## config.mk

```make
export PLATFORM = asap7
export DESIGN_NAME = alu_sequencer
export DESIGN_NICKNAME = d
export VERILOG_FILES = /design/src/rtl/alu_sequencer.sv
export SDC_FILE = /design/constraint.sdc
export NUM_CORES = 1
export LEC_CHECK = 0
export BUFFER_PORTS_ARGS = -buffer_cell BUFx2_ASAP7_75t_R
export CAP_MARGIN = 25
export CORE_UTILIZATION = 47
export CORNER = BC
export DETAILED_ROUTE_END_ITERATION = 8
export PLACE_DENSITY = 0.74
export SETUP_SLACK_MARGIN = 5.0
export SLEW_MARGIN = 15
export SYNTH_ARGS = -nofsm -noshare
export SYNTH_HDL_FRONTEND = slang
export SYNTH_SLANG_ARGS = --single-unit
```

## constraint.sdc

```tcl
# times in ps, capacitances in fF
create_clock -name clk -period 240 [get_ports clk]
set_input_delay 12 -clock clk [delete_from_list [all_inputs] [get_ports clk]]
set_output_delay 12 -clock clk [all_outputs]
set_load 3 [all_outputs]
```

## src/rtl/alu_sequencer.sv

```systemverilog
`timescale 1ns/1ps
`default_nettype none
// ============================================================================
// Module  : alu_sequencer
// Brief   : Sequences one operation at a time through an external multi-cycle
//           ALU with a valid/ready request and response handshake.
// Revision: 1.0 - initial release
// ============================================================================
module alu_sequencer #(
    parameter int MUL_LAT = 4,
    parameter int DIV_LAT = 8
) (
    input  logic        clk,
    input  logic        clr,
    input  logic        req_valid,
    output logic        req_ready,
    input  logic [4:0]  req_op,
    input  logic [31:0] req_a,
    input  logic [31:0] req_b,
    output logic [31:0] alu_A,
    output logic [31:0] alu_B,
    output logic [4:0]  alu_ctrl,
    output logic        alu_enable,
    input  logic [31:0] alu_zHI,
    input  logic [31:0] alu_zLOW,
    output logic        rsp_valid,
    input  logic        rsp_ready,
    output logic [31:0] rsp_hi,
    output logic [31:0] rsp_lo,
    output logic        rsp_err,
    output logic [15:0] ops_done
);

    typedef enum logic [1:0] {
        IDLE = 2'd0,
        EXEC = 2'd1,
        DONE = 2'd2
    } state_t;

    localparam logic [4:0] c_OP_MUL   = 5'd2;
    localparam logic [4:0] c_OP_DIV   = 5'd3;
    localparam logic [4:0] c_OP_LAST  = 5'd11;
    localparam logic [3:0] c_MUL_CNT  = 4'(MUL_LAT - 1);
    localparam logic [3:0] c_DIV_CNT  = 4'(DIV_LAT - 1);
    localparam logic [3:0] c_ONE_CNT  = 4'd0;

    state_t      r_state_q,     w_state_d;
    logic [3:0]  r_cnt_q,       w_cnt_d;
    logic [31:0] r_alu_a_q,     w_alu_a_d;
    logic [31:0] r_alu_b_q,     w_alu_b_d;
    logic [4:0]  r_alu_ctrl_q,  w_alu_ctrl_d;
    logic        r_alu_en_q,    w_alu_en_d;
    logic        r_req_ready_q, w_req_ready_d;
    logic        r_rsp_valid_q, w_rsp_valid_d;
    logic [31:0] r_rsp_hi_q,    w_rsp_hi_d;
    logic [31:0] r_rsp_lo_q,    w_rsp_lo_d;
    logic        r_rsp_err_q,   w_rsp_err_d;
    logic [15:0] r_ops_done_q,  w_ops_done_d;

    logic        w_accept;
    logic        w_illegal;
    logic [3:0]  w_lat_cnt;

    assign w_accept  = req_valid & r_req_ready_q;
    assign w_illegal = (req_op > c_OP_LAST) || ((req_op == c_OP_DIV) && (req_b == 32'd0));

    always_comb begin
        w_lat_cnt = c_ONE_CNT;
        if (req_op == c_OP_MUL) begin
            w_lat_cnt = c_MUL_CNT;
        end else if (req_op == c_OP_DIV) begin
            w_lat_cnt = c_DIV_CNT;
        end
    end

    always_comb begin
        w_state_d     = r_state_q;
        w_cnt_d       = r_cnt_q;
        w_alu_a_d     = r_alu_a_q;
        w_alu_b_d     = r_alu_b_q;
        w_alu_ctrl_d  = r_alu_ctrl_q;
        w_alu_en_d    = r_alu_en_q;
        w_req_ready_d = r_req_ready_q;
        w_rsp_valid_d = r_rsp_valid_q;
        w_rsp_hi_d    = r_rsp_hi_q;
        w_rsp_lo_d    = r_rsp_lo_q;
        w_rsp_err_d   = r_rsp_err_q;
        w_ops_done_d  = r_ops_done_q;

        case (r_state_q)
            IDLE: begin
                if (w_accept) begin
                    w_req_ready_d = 1'b0;
                    if (w_illegal) begin
                        // Rejected ops never touch the ALU; answer on the next cycle.
                        w_state_d     = DONE;
                        w_rsp_valid_d = 1'b1;
                        w_rsp_hi_d    = 32'd0;
                        w_rsp_lo_d    = 32'd0;
                        w_rsp_err_d   = 1'b1;
                    end else begin
                        w_state_d    = EXEC;
                        w_cnt_d      = w_lat_cnt;
                        w_alu_a_d    = req_a;
                        w_alu_b_d    = req_b;
                        w_alu_ctrl_d = req_op;
                        w_alu_en_d   = 1'b1;
                    end
                end
            end
            EXEC: begin
                if (r_cnt_q == 4'd0) begin
                    w_state_d     = DONE;
                    w_rsp_valid_d = 1'b1;
                    w_rsp_hi_d    = alu_zHI;
                    w_rsp_lo_d    = alu_zLOW;
                    w_rsp_err_d   = 1'b0;
                    w_alu_a_d     = 32'd0;
                    w_alu_b_d     = 32'd0;
                    w_alu_ctrl_d  = 5'd0;
                    w_alu_en_d    = 1'b0;
                end else begin
                    w_cnt_d = r_cnt_q - 4'd1;
                end
            end
            DONE: begin
                if (rsp_ready) begin
                    w_state_d     = IDLE;
                    w_rsp_valid_d = 1'b0;
                    w_req_ready_d = 1'b1;
                    w_ops_done_d  = r_ops_done_q + 16'd1;
                end
            end
            default: begin
                w_state_d     = IDLE;
                w_req_ready_d = 1'b1;
                w_rsp_valid_d = 1'b0;
                w_alu_en_d    = 1'b0;
            end
        endcase
    end

    always_ff @(posedge clk) begin
        if (clr) begin
            r_state_q     <= IDLE;
            r_cnt_q       <= 4'd0;
            r_alu_a_q     <= 32'd0;
            r_alu_b_q     <= 32'd0;
            r_alu_ctrl_q  <= 5'd0;
            r_alu_en_q    <= 1'b0;
            r_req_ready_q <= 1'b1;
            r_rsp_valid_q <= 1'b0;
            r_rsp_hi_q    <= 32'd0;
            r_rsp_lo_q    <= 32'd0;
            r_rsp_err_q   <= 1'b0;
            r_ops_done_q  <= 16'd0;
        end else begin
            r_state_q     <= w_state_d;
            r_cnt_q       <= w_cnt_d;
            r_alu_a_q     <= w_alu_a_d;
            r_alu_b_q     <= w_alu_b_d;
            r_alu_ctrl_q  <= w_alu_ctrl_d;
            r_alu_en_q    <= w_alu_en_d;
            r_req_ready_q <= w_req_ready_d;
            r_rsp_valid_q <= w_rsp_valid_d;
            r_rsp_hi_q    <= w_rsp_hi_d;
            r_rsp_lo_q    <= w_rsp_lo_d;
            r_rsp_err_q   <= w_rsp_err_d;
            r_ops_done_q  <= w_ops_done_d;
        end
    end

    assign req_ready  = r_req_ready_q;
    assign alu_A      = r_alu_a_q;
    assign alu_B      = r_alu_b_q;
    assign alu_ctrl   = r_alu_ctrl_q;
    assign alu_enable = r_alu_en_q;
    assign rsp_valid  = r_rsp_valid_q;
    assign rsp_hi     = r_rsp_hi_q;
    assign rsp_lo     = r_rsp_lo_q;
    assign rsp_err    = r_rsp_err_q;
    assign ops_done   = r_ops_done_q;

endmodule
`default_nettype wire

```

==> flow_metrics.tcl, run 1 <==
set metrics [dict create \
    tightestPinTransition_ps 217.6 \
    final.setup.tns_ps 0 \
    ios 290 \
    nets 1620 \
    clockRootBuffer "BUFx4" \
    avgSynthCellArea_um2 0.1239 \
    synth_seq_area_share 0.4028 \
    rrSetupSlack_ps 5 \
    min_path_cells 5 \
    whs_ps 0.6090 \
    drive_above_1_share 0.5862 \
    cts_htree_levels 4 \
    crit_arrival_ps 289 \
    ir_drop_mv 14.58 \
    hpwl_mm 2.001 \
    clock.fmax_mhz 4263 \
    die_w_um 17.65 \
    outcome "finished, final reports clean" \
    yosysTopAreaCellShare 0.4028 \
    routedWlPerCell_um 2.097 \
    route.detailed.drc 0 \
    start_util 0.4792 \
    post-place-cells 1266 \
    synth_area_leader_cell "DFFHQNx1" \
    r2r-start "r_cnt_q[2]" \
    finalHoldViolations 0 \
    fin_crit_sh 0.9773 \
    worstSetupStartpoint "r_cnt_q[2]" \
    r2r_cells 8 \
    vias 11280 \
    tritoncts "done" \
    drv_slew 0 \
    postRouteAntennaNets 0 \
    gp_congestion 0.5856 \
    start_kind "flop" \
    core_um2 240.2 \
    power_density_nw_per_um2 26870 \
    grt_pass1_wl_mm 5.077 \
    drv_cap 0 \
    ys_ff_latch 159 \
    syn_nets 1066 \
    setup_violations 0 \
    clock_sinks 159 \
    crit_type "reg -> reg" \
    ctsResizeCount 0 \
    critPathRequiredTime_ps 294 \
    drt_iter0_drc 243 \
    num_rows 57 \
    syn2layout_area_growth_pct 42.70 \
    relSlewSlack 0.3199 \
    die-area_um2 311.5 \
    ys_warn_count 1 \
    fin_cells 1610 \
    place_area_um2 135.2 \
    drtPass1Iterations 4 \
    netlist_instances 929 \
    port_buffers 289 \
    grt_start_max_net_pins 79 \
    grt_pass1_vias 10350 \
    final_area_um2 164.2 \
    hold_end "r_cnt_q[0]" \
    post-route-min-period_ps 234.6 \
    reg2reg_to "alu_A[1]" \
    fill_cells 1043 \
    power.leakage_nw 108.8 \
    hold_start "req_op[4]" \
    synth_cell_type_count 27 \
    clock_latency_ps 62 \
    crit_fanout 42 \
    synthTopCellsByArea "DFFHQNx1, AND5x1, OA21x2" \
    grtUsageTotal 0.1241 \
    overflow 0 \
    rsz0062_at_grt "no" \
    fin_util 0.6838 \
    die_y_um 17.65 \
    min_path_type "in -> reg" \
    drt-vias-per-instance 7.006 \
    cts_buffers 17 \
    synthesis.area_um2 115.1 \
    crit_path_end_kind "flop" \
    cts_max_path_buffers 2 \
    insertedDiodeCount 0 \
    path_clk_slew_ps 13 \
    clock_skew_ps 3.350 \
    wl_mm 3.376 \
]
-- synth_stat cells, drive strengths merged --
| cell type | n |
|---|---|
| AOI21 | 2 |
| OR4 | 10 |
| BUF | 100 |
| AND3 | 14 |
| NAND2 | 8 |
| NOR2 | 76 |
| AOI221 | 1 |
| INV | 160 |
| AO221 | 1 |
| OA31 | 4 |
| OR2 | 1 |
| AOI211 | 3 |
| NAND3 | 1 |
| OAI21 | 9 |
| AND5 | 132 |
| OR3 | 5 |
| AND2 | 13 |
| DFFHQN | 159 |
| AO21 | 74 |
| AND4 | 2 |
| XNOR2 | 8 |
| OA21 | 137 |
| OR5 | 7 |
| OA211 | 2 |
-- power by group --
| part | switching [mW] | leakage (nW) | internal [mW] |
|---|---|---|---|
| Sequential | 0.0814 | 26.1 | 1.29 |
| Clock | 0.426 | 5.75 | 0.657 |
| Combinational | 1.16 | 76.9 | 0.792 |
| Total | 1.67 | 109 | 2.74 |
-- worst max path at each step --
stage / slack (ps) / endpoint / depth (start not counted)
after floorplan: 6 / alu_A[0] / 9
after global placement: 13 / rsp_hi[7] / 8
after detailed placement: 11 / rsp_lo[17] / 8
after CTS: 14 / rsp_lo[12] / 7
after global routing: 2 / alu_A[1] / 8
final: 5 / alu_A[1] / 8
-- per-layer routing --
| layer | vias to the layer above | global-route usage | routed length (µm) |
|---|---|---|---|
| M7 | - | 0 | 0 |
| M4 | 175 | 0.05744 | 516 |
| M6 | 0 | 0 | 0 |
| M3 | 1008 | 0.2439 | 1614 |
| M5 | 2 | 0.03242 | 128 |
| M2 | 5742 | 0.2750 | 1117 |
| M1 | 4352 | - | - |
-- sequential cells by signal, indices dropped and copies added (netlist names) --
| register | cells |
|---|---|
| rsp_valid | 1 |
| rsp_hi | 32 |
| alu_ctrl | 5 |
| rsp_err | 1 |
| ops_done | 16 |
| alu_A | 32 |
| alu_B | 32 |
| rsp_lo | 32 |
| alu_enable | 1 |
| req_ready | 1 |
| r_cnt_q | 4 |
| r_state_q | 2 |
-- repair_timing --
action	CTS	global route
endpoints found under the hold margin	137	32
setup endpoints to repair	0	23
hold buffers	260	51
setup buffers	0	1
-- cells in the final DEF (no fill, tap or decap) --
master	instances
INVx5	1
BUFx4	1
INVx6	2
DFFHQNx2	1
OA21x2	137
XNOR2x2	8
OR4x1	10
AND2x2	13
AOI21x1	2
NAND2x1	8
INVx3	4
BUFx24	4
AOI211x1	3
OAI21x1	9
INVx1	159
OR3x1	5
OR2x2	1
BUFx10	16
DFFHQNx1	158
BUFx3	21
AND4x1	2
NOR2x1	76
BUFx2	604
AOI221x1	1
BUFx6f	14
OR5x1	7
NAND3x2	1
AND3x1	14
CKINVDCx6p67	1
OA31x2	4
AND5x1	132
OA211x2	2
AO21x2	42
AO221x1	1
AO21x1	32
-- critical path: stages (launching register included) --
cell and delay, ps:
DFFHQNx1 44, AND4x1 28, AO21x1 22, AO21x2 17, BUFx3 18, BUFx6f 19, AND5x1 33, BUFx2 14
OA21x2 14
-- cell families after synthesis --
family                    count (synthesis)  synth area share
xor gates and xnor gates                  8           0.01115
and+or+nand+nor                         269            0.2418
AOI/OAI and AO/OA                       233            0.2113
DFF                                     159            0.4028
buffers and inverters                   260            0.1329
-- per-stage QoR --
step / power (mW) / worst slack [ps]
final: 4.413 / 5.438
after global routing: 4.519 / 2.478
after CTS: 4.357 / 13.81
after detailed placement: 3.204 / 11.10
after global placement: 3.201 / 12.78
after floorplan: 2.984 / 5.595
-- area by class of cell --
cell class	instances	area, µm²	area share
clock buffers	25	5.409	0.03293
inverters	160	7.028	0.04279
repair buffers	635	47.62	0.2899
clock inverters	7	0.9040	0.005504
multi-input cells	510	53.58	0.3262
well taps	114	3.324	0.02024
flip-flops and latches	159	46.38	0.2824
Note: power is estimated with default switching activity, not from simulation.
==> inputs of run 2 (changes only) <==
- ABC_AREA: unset -> 1
- CORE_UTILIZATION: 47 -> 48
==> run 2 against run 1 <==
Net effect:
- the flow now finishes with violations (hold timing)
- final area increased by 11%
- sequential cell count unchanged
- routed wire length decreased by 3.1%
- synthesized cell count increased by 18%
- utilization increased by 3.1 points
- via count increased by 1.6%
- critical path depth increased by 2
- final cell count increased by 17%
- synthesized area increased by 7.8%
- register-to-register slack improved by 4 ps
- total power decreased by 4.9%
- hold slack got worse by 1.9 ps
- critical endpoint is now rsp_lo[15]
==> flow_metrics.tcl, run 2 <==
set metrics [dict create \
    power_density_nw_per_um2 22990 \
    cp_num_cells 10 \
    core_um2 255.5 \
    syn_nets 1232 \
    clkPwrFrac 0.262 \
    start_util 0.4858 \
    synth_comb_area_leader "simple AND/OR/NAND/NOR gates" \
    path_cells "INVx2 -> NOR2x2 -> INVx3 -> AO21x2 -> NAND3x1 -> INVx2 -> OAI21x1 -> BUFx6f -> NAND2x1 -> AOI21x1" \
    async_reset_ff_frac 0 \
    whs_ps -1.252 \
    fin_util 0.7148 \
    drt_iter0_drc 169 \
    final_cell_mix "BUFx2, INVx1, NAND2x1" \
    relSlewSlack 0.5497 \
    finalHoldViolations 1 \
    postRouteAntennaNets 0 \
    synth.most_common_cell "INVx1" \
    synth_cell_type_count 29 \
    grt_start_max_net_pins 94 \
    worst_path_most_repeated_cell "INVx2" \
    drtPass1Iterations 4 \
    synth-compound-area-share 0.1652 \
    drt-vias-per-instance 6.076 \
    ios 290 \
    drv_cap 0 \
    drive_above_1_share 0.4726 \
    ir_drop_mv 8.978 \
    power_mw 4.198 \
    crit_path_end_kind "flop" \
    fill_cells 1128 \
    insertedDiodeCount 0 \
    min_path_type "in -> reg" \
    overflow 0 \
    gp_congestion 0.5656 \
    clock_sinks 159 \
    p_sw_frac 0.3776 \
    fin_crit_sh 0.9601 \
    path_clk_slew_ps 14 \
    max_stage_delay_ps 49 \
    routedWlPerCell_um 1.736 \
    cp_slowest_cell "DFFHQNx2" \
    die_y_um 18.08 \
    tritoncts "done" \
    fin_cells 1885 \
    setup_violations 0 \
    place_worst_setup_slack_ps 11.73 \
    ys.flop_type "DFFHQNx1" \
    drv_slew 0 \
    clock.fmax_mhz 4340 \
    vias 11450 \
    synthesis.area_um2 124.1 \
    num_rows 59 \
    grtUsageTotal 0.1155 \
    ys_warn_count 1 \
    crit_type "reg -> reg" \
    synth_seq_area_share 0.3736 \
    post-place-cells 1462 \
    p_int_mw 2.613 \
    synthAdderAreaFrac 0 \
    port_buffers 289 \
    place_area_um2 146.8 \
    regArea_um2 46.38 \
    p_seq_frac 0.313 \
    post-route-min-period_ps 230.4 \
    netlist_instances 1095 \
    ys_ff_latch 159 \
    clock_skew_ps 4.445 \
    synth-xor-area-share 0.002585 \
    final.setup.tns_ps 0 \
    crit_family "buffers and inverters" \
    clock_latency_ps 63 \
    wl_mm 3.273 \
    clockRootBuffer "BUFx4" \
    crit_fanout 36 \
    layout_commonest_cell "BUFx2" \
    timing.final.ws_setup_ps 9.578 \
    cts_max_path_buffers 2 \
    r2r_cells 10 \
    rsz0062_at_grt "yes" \
    p_sw_mw 1.585 \
    synth_area_leader_cell "DFFHQNx1" \
    violations "hold timing" \
    outcome "finished, violations left" \
    cts_buffers 17 \
    synth-simple-area-share 0.3297 \
    die-area_um2 326.9 \
    path_buf_inv 4 \
    power.leakage_nw 115.4 \
    nets 1891 \
    hpwl_mm 1.965 \
    route.detailed.drc 0 \
    tightestPinTransition_ps 144.1 \
    multiInputGateArea_um2 61.79 \
    critPathRequiredTime_ps 288 \
    yosysTopAreaCellShare 0.3736 \
    avgSynthCellArea_um2 0.1133 \
    cts_htree_levels 4 \
    grt_pass1_wl_mm 4.981 \
    start_kind "flop" \
    min_path_cells 4 \
    synthTopCellsByArea "DFFHQNx1, NAND2x1, AOI21x1" \
    die_w_um 18.08 \
    comb_power_share 0.425 \
    grt_pass1_vias 10680 \
    final_area_um2 182.6 \
    synth_common_cells "INVx1, NAND2x1, DFFHQNx1" \
    syn2layout_area_growth_pct 47.16 \
    crit_arrival_ps 278 \
]
-- run 2: timing repair --
| item | in CTS | in global routing |
|---|---|---|
| endpoints found under the setup margin | 0 | 111 |
| hold buffers | 301 | 85 |
| setup buffers | 0 | 4 |
| gates resized for setup | 0 | 2 |
| endpoints found under the hold margin | 145 | 64 |
-- run 2: final timing paths --
check	from	end	slack [ps]
max reg2reg	r_state_q[1]	rsp_lo[15]	10
min reg2reg	rsp_err	rsp_err	36
max	r_state_q[1]	rsp_lo[15]	10
min	clr	rsp_lo[17]	-1
-- run 2: layout make-up --
| type | instances | share of cell area |
|---|---|---|
| multi-input cells | 627 | 0.3383 |
| inverters | 242 | 0.05836 |
| well taps | 118 | 0.01884 |
| clock buffers | 23 | 0.02882 |
| flip-flops and latches | 159 | 0.2540 |
| repair buffers | 707 | 0.2932 |
| clock inverters | 9 | 0.008542 |
-- run 2: per-layer routing --
metal  global-route usage  vias to the layer above  wire length, µm
M1                      -                     4649                -
M2                 0.2541                     5827             1090
M3                 0.2286                      811             1585
M4                0.04890                      165              461
M5                0.03412                        2              135
M6                      0                        0                0
M7                      0                        -                0
-- run 2: kinds of logic (layout without fill, tap and decap cells) --
group,after synthesis,after routing
AND/OR/NAND/NOR,446,446
buffers and inverters,309,981
AO/OA/AOI/OAI,179,179
flip-flops,159,159
XOR/XNOR,2,2
-- run 2: power groups by stage --
| stage | Sequential [mW] | Combinational, mW | Clock (mW) |
|---|---|---|---|
| global route | 1.32 | 1.86 | 1.13 |
| CTS | 1.32 | 1.70 | 1.10 |
| floorplan | 1.35 | 1.26 | 0 |
| detailed placement | 1.35 | 1.58 | 0 |
| global placement | 1.35 | 1.58 | 0 |
| finish | 1.31 | 1.78 | 1.10 |
-- run 2: tightest hold or removal path: stages --
cell     delay, ps
BUFx2           11
BUFx3           13
BUFx6f          24
AOI21x1         11
==> inputs of run 3 (changes only) <==
- PLACE_DENSITY: 0.74 -> 0.77
==> run 3 against run 2 <==
Net effect:
- the flow still finishes with violations (hold timing)
- largest power group unchanged
- die area unchanged
- via count is 0.82% lower
- critical path type unchanged
- largest cell class unchanged
- maximum frequency rose by 0.24%
==> flow_metrics.tcl, run 3 (same netlist as run 2, synthesis figures left out) <==
set metrics [dict create \
    overflow 0 \
    drv_cap 0 \
    cts_buffers 17 \
    ios 290 \
    tritoncts "done" \
    route.detailed.drc 0 \
    hpwl_mm 1.988 \
    start_kind "flop" \
    die-area_um2 326.9 \
    clock.fmax_mhz 4350 \
    final_cell_mix "BUFx2, INVx1, NAND2x1" \
    min_path_type "in -> reg" \
    drtPass1Iterations 3 \
    power_mw 4.019 \
    setup_violations 0 \
    clockRootBuffer "BUFx4" \
    crit_fanout 27 \
    tightestPinTransition_ps 198.9 \
    wl_mm 3.355 \
    cts_htree_levels 4 \
    num_rows 59 \
    drt_iter0_drc 176 \
    grt.busiest_layer "M2" \
    clock_sinks 159 \
    crit_type "reg -> reg" \
    fin_crit_sh 0.9577 \
    relSlewSlack 0.3784 \
    outcome "finished, violations left" \
    max_stage_delay_ps 56 \
    postRouteAntennaNets 0 \
    grt.m3_usage 0.2496 \
    whs_ps -1.154 \
    fin_cells 1853 \
    grtUsagem4 0.05420 \
    layout_commonest_cell "BUFx2" \
    path_clk_slew_ps 14 \
    timing.final.ws_setup_ps 10.14 \
    grtUsageTotal 0.1191 \
    rrSetupSlack_ps 10 \
    critPathRequiredTime_ps 290 \
    port_buffers 289 \
    violations "hold timing" \
    grt_pass1_vias 10850 \
    gp_congestion 0.5545 \
    insertedDiodeCount 0 \
    die_w_um 18.08 \
    grt_pass1_wl_mm 5.101 \
    rsz0062_at_grt "no" \
    vias 11360 \
    clock_skew_ps 4.015 \
    drive_above_1_share 0.4622 \
    die_y_um 18.08 \
    use_m2 0.2499 \
    finalHoldViolations 1 \
    fill_cells 1141 \
    power_density_nw_per_um2 22500 \
    place_worst_setup_slack_ps 5.217 \
    path_cells "NAND2x2 -> INVx1 -> NAND2x1 -> NAND3x1 -> INVx2 -> OAI21x1 -> BUFx10 -> NAND2x1 -> AOI21x1" \
    cts_max_path_buffers 2 \
    crit_path_end_kind "flop" \
    worst_path_most_repeated_cell "NAND2x1" \
    syn2layout_area_growth_pct 43.94 \
    final.setup.tns_ps 0 \
    start_util 0.4858 \
    ir_drop_mv 9.572 \
    post-place-cells 1457 \
    cp_slowest_cell "DFFHQNx1" \
    core_um2 255.5 \
    routedWlPerCell_um 1.811 \
    power.leakage_nw 111.1 \
    drt-vias-per-instance 6.131 \
    crit_arrival_ps 280 \
    post-route-min-period_ps 229.9 \
    nets 1859 \
    grt_start_max_net_pins 75 \
    clock_latency_ps 63 \
    drv_slew 0 \
]
run 3: cell types whose count changed in the layout (fill, tap and decap cells not counted), moves of 2 or more:
cell / previous run / this run
BUFx6f: 14 / 8
CKINVDCx5p33: 3 / 1
INVx8: 0 / 2
BUFx2: 676 / 652
CKINVDCx6p67: 0 / 2
BUFx24: 5 / 1
BUFx3: 16 / 13
run 3: cell type report:
type | count | area (µm²) | share of cell area
clock inverters | 12 | 2.027 | 0.01135
inverters | 242 | 10.66 | 0.05966
multi-input cells | 627 | 61.73 | 0.3456
clock buffers | 20 | 4.112 | 0.02302
repair buffers | 675 | 50.29 | 0.2815
flip-flops and latches | 159 | 46.38 | 0.2596
well taps | 118 | 3.441 | 0.01926
run 3: final timing paths:
kind	start	to	cells after the start
worst min-delay path	clr	ops_done[12]	4
worst max-delay path	r_state_q[0]	alu_B[30]	9
worst max register to register	r_state_q[0]	alu_B[30]	9
worst min register to register	rsp_err	rsp_err	1
run 3: repair_timing:
| action | CTS | global route |
|---|---|---|
| setup buffers | 0 | 1 |
| endpoints found under the setup margin | 17 | 60 |
| gates cloned | 0 | 0 |
| gates resized for setup | 1 | 5 |
| hold buffers | 299 | 64 |
| hold endpoints to repair | 141 | 39 |
run 3: routing by layer:
layer	vias up	wire length, µm	part of all wire
M1	4585	-	-
M5	0	119	0.035
M6	0	0	0
M3	822	1675	0.50
M2	5794	1097	0.33
M4	159	463	0.14
M7	-	0	0
run 3: metrics by stage:
step,util,cell area [µm²]
6_report,0.6992,178.6
5_1_grt,0.6992,178.6
4_1_cts,0.6799,173.7
3_5_place_dp,0.5705,145.7
3_3_place_gp,0.5705,145.7
2_1_floorplan,-,124.1
run 3: critical path, delay by kind of cell, from the launching register on:
family          cells  cell delay, ps
flops               1              56
simple gates        4              67
compound gates      2              24
buf+inv             3              53
run 3: where the power goes:
part           switching, mW  internal (mW)
logic                   1.07          0.635
clock network          0.468          0.527
registers             0.0546           1.26
total                   1.60           2.42
